File: src/rtl/addsub_div_seq.sv
// addsub_div_seq: multi-cycle restoring divider (DIV/REM unit beside the ALU).
// One quotient bit per cycle through a single addsub instance wired as a
// subtractor. Handles signed and unsigned operands, and returns RISC-V M
// results for divide-by-zero and signed overflow.

// addsub: plain WIDTH-bit adder/subtractor, result modulo 2^WIDTH.
module addsub #(
   parameter int WIDTH = 32
) (
   input  logic [WIDTH-1:0] a,
   input  logic [WIDTH-1:0] b,
   input  logic             is_sub,
   output logic [WIDTH-1:0] result
);

   // Combinational add or subtract.
   always_comb begin
      result = is_sub ? (a - b) : (a + b);
   end

endmodule

module addsub_div_seq #(
   parameter int WIDTH = 32
) (
   input  logic             CLK,
   input  logic             RST_N,
   input  logic             start,
   input  logic             is_signed,
   input  logic [WIDTH-1:0] dividend,
   input  logic [WIDTH-1:0] divisor,
   output logic             ready,
   output logic             done,
   output logic [WIDTH-1:0] quotient,
   output logic [WIDTH-1:0] remainder,
   output logic             div_by_zero
);

   localparam int CNT_W = $clog2(WIDTH + 1);

   typedef enum logic [1:0] {
      IDLE  = 2'd0,
      CALC  = 2'd1,
      FIXUP = 2'd2,
      DONE  = 2'd3
   } state_t;

   state_t             state;
   logic [CNT_W-1:0]   count;

   // Working registers; only meaningful between an accept and the next FIXUP.
   logic [WIDTH-1:0]   rem_acc;
   logic [WIDTH-1:0]   quo_acc;
   logic [WIDTH-1:0]   dvs_mag;
   logic               sign_q;
   logic               sign_r;
   logic               dvs_zero;

   logic               accept;
   logic [WIDTH:0]     rem_shift;
   logic [WIDTH-1:0]   diff;
   logic               borrow;
   logic signed [WIDTH:0] trial;
   logic               trial_ge;

   // Two's-complement negation modulo 2^WIDTH (MIN maps to itself).
   function automatic logic [WIDTH-1:0] negate(input logic [WIDTH-1:0] x);
      return '0 - x;
   endfunction

   // Magnitude of a possibly signed operand; |MIN| comes out as unsigned 2^(W-1).
   function automatic logic [WIDTH-1:0] magnitude(input logic [WIDTH-1:0] x,
                                                  input logic           sgn);
      return (sgn && x[WIDTH-1]) ? negate(x) : x;
   endfunction

   assign accept = start & ready;

   // Partial remainder shifted left with the next dividend bit brought in.
   assign rem_shift = {rem_acc, quo_acc[WIDTH-1]};

   addsub #(
      .WIDTH (WIDTH)
   ) u_addsub (
      .a      (rem_shift[WIDTH-1:0]),
      .b      (dvs_mag),
      .is_sub (1'b1),
      .result (diff)
   );

   // Trial bit WIDTH: borrow out of the low subtraction, folded with the top
   // bit of the shifted remainder (the divisor has no bit WIDTH).
   always_comb begin
      borrow = (~rem_shift[WIDTH-1] & dvs_mag[WIDTH-1])
             | (~(rem_shift[WIDTH-1] ^ dvs_mag[WIDTH-1]) & diff[WIDTH-1]);
      trial    = {rem_shift[WIDTH] ^ borrow, diff};
      trial_ge = (trial >= 0);
   end

   // Datapath: latch operands on accept, one restoring step per CALC cycle.
   always_ff @(posedge CLK) begin
      if (accept) begin
         sign_q   <= is_signed & (dividend[WIDTH-1] ^ divisor[WIDTH-1]);
         sign_r   <= is_signed & dividend[WIDTH-1];
         dvs_mag  <= magnitude(divisor, is_signed);
         dvs_zero <= (divisor == '0);
         rem_acc  <= '0;
         // On divide-by-zero the raw dividend is parked here for the remainder.
         quo_acc  <= (divisor == '0) ? dividend : magnitude(dividend, is_signed);
      end else if (state == CALC) begin
         rem_acc  <= trial_ge ? diff : rem_shift[WIDTH-1:0];
         quo_acc  <= {quo_acc[WIDTH-2:0], trial_ge};
      end
   end

   // Control FSM with registered handshake and result outputs.
   always_ff @(posedge CLK or negedge RST_N) begin
      if (!RST_N) begin
         state       <= IDLE;
         count       <= '0;
         ready       <= 1'b1;
         done        <= 1'b0;
         quotient    <= '0;
         remainder   <= '0;
         div_by_zero <= 1'b0;
      end else begin
         case (state)
            IDLE: begin
               if (accept) begin
                  ready       <= 1'b0;
                  div_by_zero <= 1'b0;
                  if (divisor == '0) begin
                     state <= FIXUP;
                  end else begin
                     count <= CNT_W'(WIDTH);
                     state <= CALC;
                  end
               end
            end
            CALC: begin
               count <= count - CNT_W'(1);
               if (count == CNT_W'(1)) begin
                  state <= FIXUP;
               end
            end
            FIXUP: begin
               if (dvs_zero) begin
                  quotient    <= '1;
                  remainder   <= quo_acc;
                  div_by_zero <= 1'b1;
               end else begin
                  quotient    <= sign_q ? negate(quo_acc) : quo_acc;
                  remainder   <= sign_r ? negate(rem_acc) : rem_acc;
                  div_by_zero <= 1'b0;
               end
               done  <= 1'b1;
               state <= DONE;
            end
            DONE: begin
               done  <= 1'b0;
               ready <= 1'b1;
               state <= IDLE;
            end
            default: begin
               state <= IDLE;
               ready <= 1'b1;
               done  <= 1'b0;
            end
         endcase
      end
   end

endmodule

File: config.mk
export PLATFORM = asap7
export DESIGN_NAME = addsub_div_seq
export DESIGN_NICKNAME = d
export VERILOG_FILES = /design/src/rtl/addsub_div_seq.sv
export SDC_FILE = /design/constraint.sdc
export NUM_CORES = 1
export LEC_CHECK = 0
export BUFFER_PORTS_ARGS = -buffer_cell BUFx4_ASAP7_75t_R
export CAP_MARGIN = 20
export CORE_MARGIN = 1.2
export CORE_UTILIZATION = 45
export CORNER = BC
export DETAILED_ROUTE_END_ITERATION = 6
export HOLD_SLACK_MARGIN = 5.0
export PLACE_DENSITY = 0.67
export SYNTH_ARGS = -nofsm -noshare
export SYNTH_HDL_FRONTEND = slang
export SYNTH_SLANG_ARGS = --single-unit
File: constraint.sdc
# times in ps, capacitances in fF
create_clock -name CLK -period 1060 [get_ports CLK]
set_input_delay 212 -clock CLK [delete_from_list [all_inputs] [get_ports CLK]]
set_output_delay 212 -clock CLK [all_outputs]
set_load 2 [all_outputs]
---- Word level (Yosys, flattened, before mapping) ----
Index checks and enable logic that the tools add are counted.
storage, ports and cells
  flip-flop bits (word level) ............. 174
  word-level logic and storage cells ...... 73
  output and inout bits ................... 67
  input bits .............................. 68
operators by class
  muxes and demuxes ....................... 22
  magnitude comparators ................... 1
  equality and inequality tests ........... 7
  $add $sub $neg .......................... 6
  bitwise logic cells ..................... 11
  reduce and logical (&&, ||, !) cells .... 13
operator list
  kind                                                                 number
  two-way mux 32 bit                                                   10
  subtractor 1 x 32 -> 32 bit (first input constant)                   4
  greater-or-equal comparator 33 x 1 -> 1 bit (second input constant)  1
  logical NOT 32 bit                                                   1
  subtractor 32 bit                                                    1
  two-way mux 6 bit                                                    2
  one-hot mux 6 bit (2 select lines)                                   1
  nonzero test 2 bit                                                   5
  one-hot mux 2 bit (4 select lines)                                   1
  == test 6 x 1 -> 1 bit (second input constant)                       1
  two-way mux 2 bit                                                    3
  one-hot mux 1 bit (2 select lines)                                   3
  AND reduction 2 bit                                                  3
  subtractor 6 x 1 -> 6 bit (second input constant)                    1
  AND 1 bit                                                            5
  == test 2 bit (second input constant)                                2
  != test 2 bit (second input constant)                                2
  AND reduction 3 bit                                                  1
  bitwise XOR 1 bit                                                    3
  == test 2 x 1 -> 1 bit (second input constant)                       1
  logical AND 1 bit                                                    2
  logical NOT 2 bit                                                    1
  two-way mux 1 bit                                                    2
  != test 2 x 1 -> 1 bit (second input constant)                       1
  2 further kinds                                                      3

---- Logic depth before layout (Yosys ltp) ----
Gate-level depths: netlist (run 1).
  depth in word-level cells ............... 8
  gate-level depth with buffers ........... 18
  mapped depth without buffers ............ 16

---- Cells and area by module ----
A second synthesis (run 1) with hierarchy kept.
unflattened totals
  cells, all modules ...................... 1687
  area total of the unflattened synthesis .. 216.382 µm²
by module, submodules not included
  module          area each (µm²)  instances  seq. area each (µm²)  cells each
  addsub_div_seq  164.287          1          57.299                1242
  addsub          52.094           1          0.000                 445

---- Worst setup path before layout (run 1) ----
OpenSTA, ideal clock, no wires.
  kind .................................... input-to-reg
  start ................................... input divisor[4]
  end ..................................... register quo_acc[10]
  library setup time ...................... 15.1 ps
  stages .................................. 10
  data required time ...................... 1044.9 ps
  arrival time ............................ 498.2 ps
  slack ................................... 546.7 ps
  buffers on the path ..................... 1
  path through ............................ OR5x1 > OR3x2 > OR3x2 > OR5x2 > OR4x2 > OA211x2 > BUFx6f > OA21x2 > XOR2x2 > OA21x2
on the way
  word-level cells in the longest chain between the ends .. 3
RTL lines
  element                 line  RTL
  start: declaration      31    input logic [WIDTH-1:0] divisor,
  logical NOT 32 bit      109   quo_acc <= (divisor == '0) ? dividend : magnitude(dividend, is_signed);
  two-way mux 32 bit      109
  two-way mux 32 bit      102   if (accept) begin
  end signal: assignment  109
  end signal: assignment  112   quo_acc <= {quo_acc[WIDTH-2:0], trial_ge};
  end: declaration        53    logic [WIDTH-1:0] quo_acc;
Every way passes these cells.
A chain may end at the register's enable or synchronous reset.

---- Final worst setup path (run 1) ----
  start ................................... input divisor[3]
  end ..................................... register quo_acc[6]
The elaborated chain is that of the path after synthesis.

==> impl_metrics.yaml, run 1 <==
logic_synthesis:
  synthTopCellsByArea: "DFFHQNx1 (15%), DFFASRHQNx1 (15%), XNOR2x2 (11%)"
  synth.distinct_cells: 49
  syn-cell-area_sq_um: 193
  synth_seq_cells: 174
  synth_flop_cell: "DFFHQNx1"
  ys_seq_area_share_pct: 29.7
  avgSynthCellArea_sq_um: 0.128
  syn_inst: 1514
  yosys_warnings: 1
  ys_async_sr_fraction_pct: 43.1
  synthDominantCellAreaShare_pct: 15.0
  synth_top_area_cell: "DFFHQNx1"
hold_path:
  hold_path.class: "reg -> reg"
power_and_ir_drop:
  p_leak_nw: 138
  total_power_mw: 2.13
  p_per_area_mw_per_mm2: 9890
  vdd_drop_max_mv: 2.92
floorplanning:
  core_area_sq_um: 423
  num_io_pins: 135
  die_w_microns: 23.1
  die_y_microns: 23.1
  start_util_pct: 45.6
  rows: 76
  dieArea_sq_um: 534
timing:
  finClkSkew_ps: 5.90
  finalSetupTns_ps: 0
  period_share_pct: 50.0
  fin_ws_ps: 530
  fmax_mhz: 1890
  rsz0062_at_grt: "no"
  whs_ps: 38.5
  post-route-min-period_ps: 530
  maxSlewViolCount: 0
  tightestPinTransition_ps: 290
  slew_headroom_pct: 9.31
  hold_violations: 0
  setup_viol: 0
placement:
  preCtsSetupSlack_ps: 468
  hpwl_microns: 3330
  gp_congestion: 0.568
  portBuffers: 134
final_layout:
  area_growth_pct: 11.4
  fin_nets: 1719
  layout.cells.most_common_list: "AO21x1 (160), INVx1 (143), BUFx4 (135), XNOR2x2 (133), OA21x2 (112)"
  n_antenna_cell: 0
  drive_above_1_share_pct: 38.6
  layout_commonest_cell: "AO21x1"
  seqCellArea_sq_um: 57.3
  multi_input_area_sq_um: 122
  num-fill-cells: 2274
  post-route-util_pct: 50.8
routing:
  wl_per_cell_microns: 2.43
  first_pass_iters: 4
  wl_m2_microns: 1710
  m3_length_microns: 2240
  drt_wl_total_microns: 4400
  first_iter_violations: 301
  drc: 0
  viasPerCell: 7.73
  vias: 14000
  wl_m4_microns: 311
  ant_nets: 0
clock_tree:
  cts_setup_buffers: 0
  clkTransAtPathRegs_ps: 16
  cts_tree: "built"
  cts.sinks: 174
  cts-hold-fix-buffers: 0
  h-tree-depth: 4
  clkLatencyLatePin_ps: 68
  cts_buffers: 17
  cts_resized: 0
  cts_buffer_depth: 2
  cts.root.buffer_cell: "BUFx4"
flow_run:
  maxCapViolations: 0
critical_path:
  crit_required_ps: 1112
  endpoint_kind: "register"
  crit_type: "in -> reg"
  crit_arrival_ps: 582
  start_kind: "input port"
  cpPeakStageDelay_ps: 63
  worstPathCellList: "BUFx4 -> OR5x1 -> OR3x2 -> OR3x2 -> OR5x2 -> OR4x2 -> OA211x2 -> OA21x2 -> XOR2x2 -> OA21x2"
  crit_family: "simple AND/OR/NAND/NOR gates"
  worst-path-max-fanout: 31
  crit_slowest_cell: "OA211x2"
  critPathBufInv: 1
global_route:
  gr-total-overflow: 0
  grt_usage_pct: 9.86
  grt_pass1_vias: 12900
  grt_pass1_wl_microns: 6780
  grt_max_degree: 76
run_status:
  status: "finished clean"
==> power breakdown <==
group | switching, mW | internal [mW]
clock network | 0.115 | 0.149
logic | 0.534 | 0.704
registers | 0.185 | 0.441
==> cell families (layout without fill, tap and decap cells) <==
group | after synthesis | in the layout | share of synthesized area, %
compound gates | 464 | 464 | 26.7
simple gates | 441 | 441 | 20.6
buf+inv | 240 | 314 | 7.07
xor+xnor | 175 | 175 | 14.6
flops | 174 | 174 | 29.7
fa+ha+maj | 19 | 19 | 1.37
other cells | 1 | 75 | 0.0227
==> sequential cells by signal (all words and copies together) (netlist names) <==
name and cells:
div_by_zero 1, rem_acc 32, ready 1, sign_q 1, quotient 32, dvs_zero 1, done 1, quo_acc 32
remainder 32, count 6, state 2, sign_r 1, dvs_mag 32
==> layer usage <==
layer | GRT usage [%] | up-vias | share of wire [%]
M2 | 22.7 | 7842 | 39
M5 | 2.50 | 0 | 3.2
M1 | - | 5418 | -
M3 | 20.5 | 641 | 51
M6 | 0 | 0 | 0
M7 | 0 | - | 0
M4 | 2.14 | 118 | 7.1
==> stage by stage <==
step	instances	cell area [sq um]
final	1814	215
after global routing	1814	215
after CTS	1813	215
after detailed placement	1781	208
after global placement	1781	208
after floorplan	1588	196
==> final timing paths <==
check                                         start                       end  slack, ps  cells past startpoint
setup / recovery                         divisor[3]      quo_acc[6]$_DFFE_PP_        530                     10
hold / removal             quotient[14]$_DFFE_PN0P_  quotient[14]$_DFFE_PN0P_         38                      1
setup reg to reg            rem_acc[0]$_SDFFE_PP0P_  rem_acc[27]$_SDFFE_PP0P_        567                     15
hold reg to reg            quotient[14]$_DFFE_PN0P_  quotient[14]$_DFFE_PN0P_         38                      1
max in group asynchronous                     RST_N  quotient[16]$_DFFE_PN0P_        817                      1
min in group asynchronous                     RST_N  remainder[3]$_DFFE_PN0P_        152                      1
==> Yosys cell counts (30+ instances only) <==
cell,count
AO21x1,160
INVx1,143
XOR2x2,39
OA211x2,30
AND3x1,102
NAND2x1,96
OA21x2,112
DFFHQNx1,99
AND2x2,84
AOI21x1,31
DFFASRHQNx1,75
XNOR2x2,133
BUFx2,91
OR3x1,55
OAI21x1,33
==> final cells by class <==
cell class	count	area share (%)
Tap cell	152	2.06
Tie cell	75	1.52
Clock inverter	11	1.04
Timing Repair Buffer	139	6.64
Clock buffer	21	2.38
Sequential cell	174	26.6
Inverter	143	2.91
Multi-Input combinational cell	1099	56.8
Note: power is estimated with default switching activity, not from simulation.
==> run 2: changes to the inputs <==
Settings changed: ABC_AREA from default to 1.
Clock period 1060 ps to 540 ps, I/O delays scaled along.
==> impl_metrics.yaml, run 2 <==
critical_path:
  crit_end: "rem_acc[21]$_SDFFE_PP0P_"
  worst-path-max-fanout: 17
  rrSetupSlack_ps: 98
  r2r.worst_path.cells: 18
  endpoint_kind: "register"
  cpMostUsedCell: "OAI21x1"
  cpPeakStageDelay_ps: 66
  crit_slowest_cell: "DFFHQNx1"
  startpoint: "rem_acc[9]$_SDFFE_PP0P_"
  crit_type: "reg -> reg"
  worstPathCellList: "XOR2x2 -> NOR2x1 -> INVx1 -> OAI21x1 -> AOI21x1 -> NAND2x1 -> AOI21x1 -> OAI21x1 -> AND3x1 -> NOR2x1 -> FAx1 -> OR2x2 -> AND2x2 -> INVx1 -> BUFx3 -> AO21x1 -> AO21x1 -> OAI21x1"
  r2r-end: "rem_acc[21]$_SDFFE_PP0P_"
  crit_arrival_ps: 493
  r2r_start: "rem_acc[9]$_SDFFE_PP0P_"
  crit_required_ps: 591
  start_kind: "register"
global_route:
  m3_usage_pct: 19.5
  m2_usage_pct: 23.9
  m4_usage_pct: 1.99
  top_usage_layer: "M2"
  grt_pass1_vias: 12900
  grt_max_degree: 76
  gr-total-overflow: 0
  grt_usage_pct: 9.70
  grt_pass1_wl_microns: 6910
clock_tree:
  clkTransAtPathRegs_ps: 15
  cts_tree: "built"
  cts_setup_buffers: 0
  cts-hold-fix-buffers: 0
  cts_resized: 0
  cts.root.buffer_cell: "BUFx4"
  h-tree-depth: 4
  cts_buffer_depth: 2
  clkLatencyLatePin_ps: 66
  cts_buffers: 17
  cts.sinks: 174
logic_synthesis:
  synth_most_common_cell: "INVx1"
  synth_common_cells: "INVx1 (253), NOR2x1 (185), OAI21x1 (151)"
  synth_seq_cells: 174
  ys_async_sr_fraction_pct: 43.1
  synth_top_area_cell: "DFFHQNx1"
  yosys_warnings: 1
  synth_flop_cell: "DFFHQNx1"
  synthTopCellsByArea: "DFFHQNx1 (15%), DFFASRHQNx1 (14%), OAI21x1 (8.9%)"
  syn_inst: 1633
  avgSynthCellArea_sq_um: 0.122
  ys_seq_area_share_pct: 28.9
  synth.distinct_cells: 40
  synthDominantCellAreaShare_pct: 14.5
  syn-cell-area_sq_um: 199
timing:
  finalSetupTns_ps: 0
  hold_violations: 0
  finClkSkew_ps: 5.01
  rsz0062_at_grt: "no"
  whs_ps: 36.0
  tightestPinTransition_ps: 204
  maxSlewViolCount: 0
  period_share_pct: 81.8
  fmax_mhz: 2260
  post-route-min-period_ps: 442
  slew_headroom_pct: 36.3
  setup_viol: 0
power_and_ir_drop:
  comb_power_share_pct: 64.9
  vdd_drop_max_mv: 5.31
  power_frac_seq_pct: 25.5
  power_switching_share_pct: 46.8
  p_per_area_mw_per_mm2: 20500
  total_power_mw: 4.54
  p_switching_mw: 2.12
  cell_internal_pwr_mw: 2.42
  p_leak_nw: 132
  p_clk_share_pct: 9.5
routing:
  ant_nets: 0
  viasPerCell: 7.24
  drc: 0
  drt_wl_total_microns: 4430
  first_pass_iters: 4
  vias: 14300
  wl_per_cell_microns: 2.25
  first_iter_violations: 261
floorplanning:
  core_area_sq_um: 436
  die_y_microns: 23.4
  die_w_microns: 23.4
  num_io_pins: 135
  start_util_pct: 45.6
  dieArea_sq_um: 548
  rows: 77
final_layout:
  layout.cells.most_common_list: "INVx1 (253), NOR2x1 (183), OAI21x1 (151), BUFx4 (135), AO21x1 (129)"
  post-route-util_pct: 50.8
  layout_commonest_cell: "INVx1"
  drive_above_1_share_pct: 25.0
  fin_nets: 1871
  n_antenna_cell: 0
  area_growth_pct: 11.4
hold_path:
  hold_path.class: "reg -> reg"
flow_run:
  maxCapViolations: 0
placement:
  gp_congestion: 0.570
  portBuffers: 134
  hpwl_microns: 3520
run_status:
  status: "finished clean"
-- run 2: cell count changes in the layout (fill, tap and decap cells not counted), sizes merged, moves of 32 or more --
| cell | previous run | this run |
|---|---|---|
| AND3 | 102 | 44 |
| AOI21 | 31 | 75 |
| INV | 149 | 261 |
| NAND2 | 96 | 128 |
| NOR2 | 21 | 187 |
| OA21 | 112 | 33 |
| OAI21 | 33 | 151 |
| OR3 | 62 | 2 |
| XNOR2 | 135 | 33 |
| XOR2 | 40 | 100 |
-- run 2: through the flow --
stage / std cells / worst slack [ps] / area [sq um]
3_3_place_gp: 1935 / 110 / 215
6_report: 1968 / 98.4 / 221
3_5_place_dp: 1936 / 104 / 216
5_1_grt: 1968 / 76.1 / 221
4_1_cts: 1968 / 100 / 221
2_1_floorplan: 1707 / 162 / 202
-- run 2: logic make-up (layout without fill, tap and decap cells) --
logic type      after synthesis  count (layout)  synth area share (%)
fa+ha+maj                     9               9                 0.668
compound gates              499             499                  28.5
buf+inv                     324             431                  8.40
other cells                   1              75                0.0220
flops                       174             174                  28.9
simple gates                493             493                  22.8
xor+xnor                    133             133                  10.8
-- run 2: worst max-delay path: cells and delay by family (launching register included) --
family | cells | cell delay (ps)
buffers and inverters | 3 | 87
AOI/OAI and AO/OA | 7 | 97
xor gates and xnor gates | 1 | 31
adders and majority gates | 1 | 24
DFF | 1 | 66
and+or+nand+nor | 6 | 112
-- run 2: worst min path at each step --
stage	from	to	slack [ps]	depth (start not counted)
floorplan	dvs_mag[31]$_DFFE_PP_	dvs_mag[31]$_DFFE_PP_	35	1
global placement	dvs_mag[31]$_DFFE_PP_	dvs_mag[31]$_DFFE_PP_	36	1
detailed placement	dvs_mag[31]$_DFFE_PP_	dvs_mag[31]$_DFFE_PP_	36	1
CTS	dvs_mag[31]$_DFFE_PP_	dvs_mag[31]$_DFFE_PP_	36	1
global route	dvs_mag[31]$_DFFE_PP_	dvs_mag[31]$_DFFE_PP_	37	1
finish	dvs_mag[31]$_DFFE_PP_	dvs_mag[31]$_DFFE_PP_	36	1
-- run 2: cell type report --
| class | count | area [sq um] |
|---|---|---|
| clock buffers | 22 | 4.26 |
| clock inverters | 10 | 1.31 |
| fillers | 2292 | 214 |
| inverters | 253 | 11.1 |
| multi-input cells | 1134 | 125 |
| flip-flops and latches | 174 | 57.3 |
| well taps | 154 | 4.49 |
| tie cells | 75 | 3.28 |
| repair buffers | 146 | 14.8 |
-- run 2: power groups by stage --
stage | logic, mW | clock network (mW) | registers [mW]
floorplan | 2.59 | 0 | 1.08
global placement | 2.93 | 0 | 1.17
detailed placement | 2.94 | 0 | 1.17
CTS | 2.94 | 0.437 | 1.16
global route | 3.08 | 0.451 | 1.18
finish | 2.95 | 0.432 | 1.16
-- run 2: metal layers --
layer / share of wire (%) / wire, microns
M7: 0 / 0
M4: 8.3 / 367
M6: 0 / 0
M3: 49 / 2170
M5: 1.8 / 81
M2: 41 / 1810
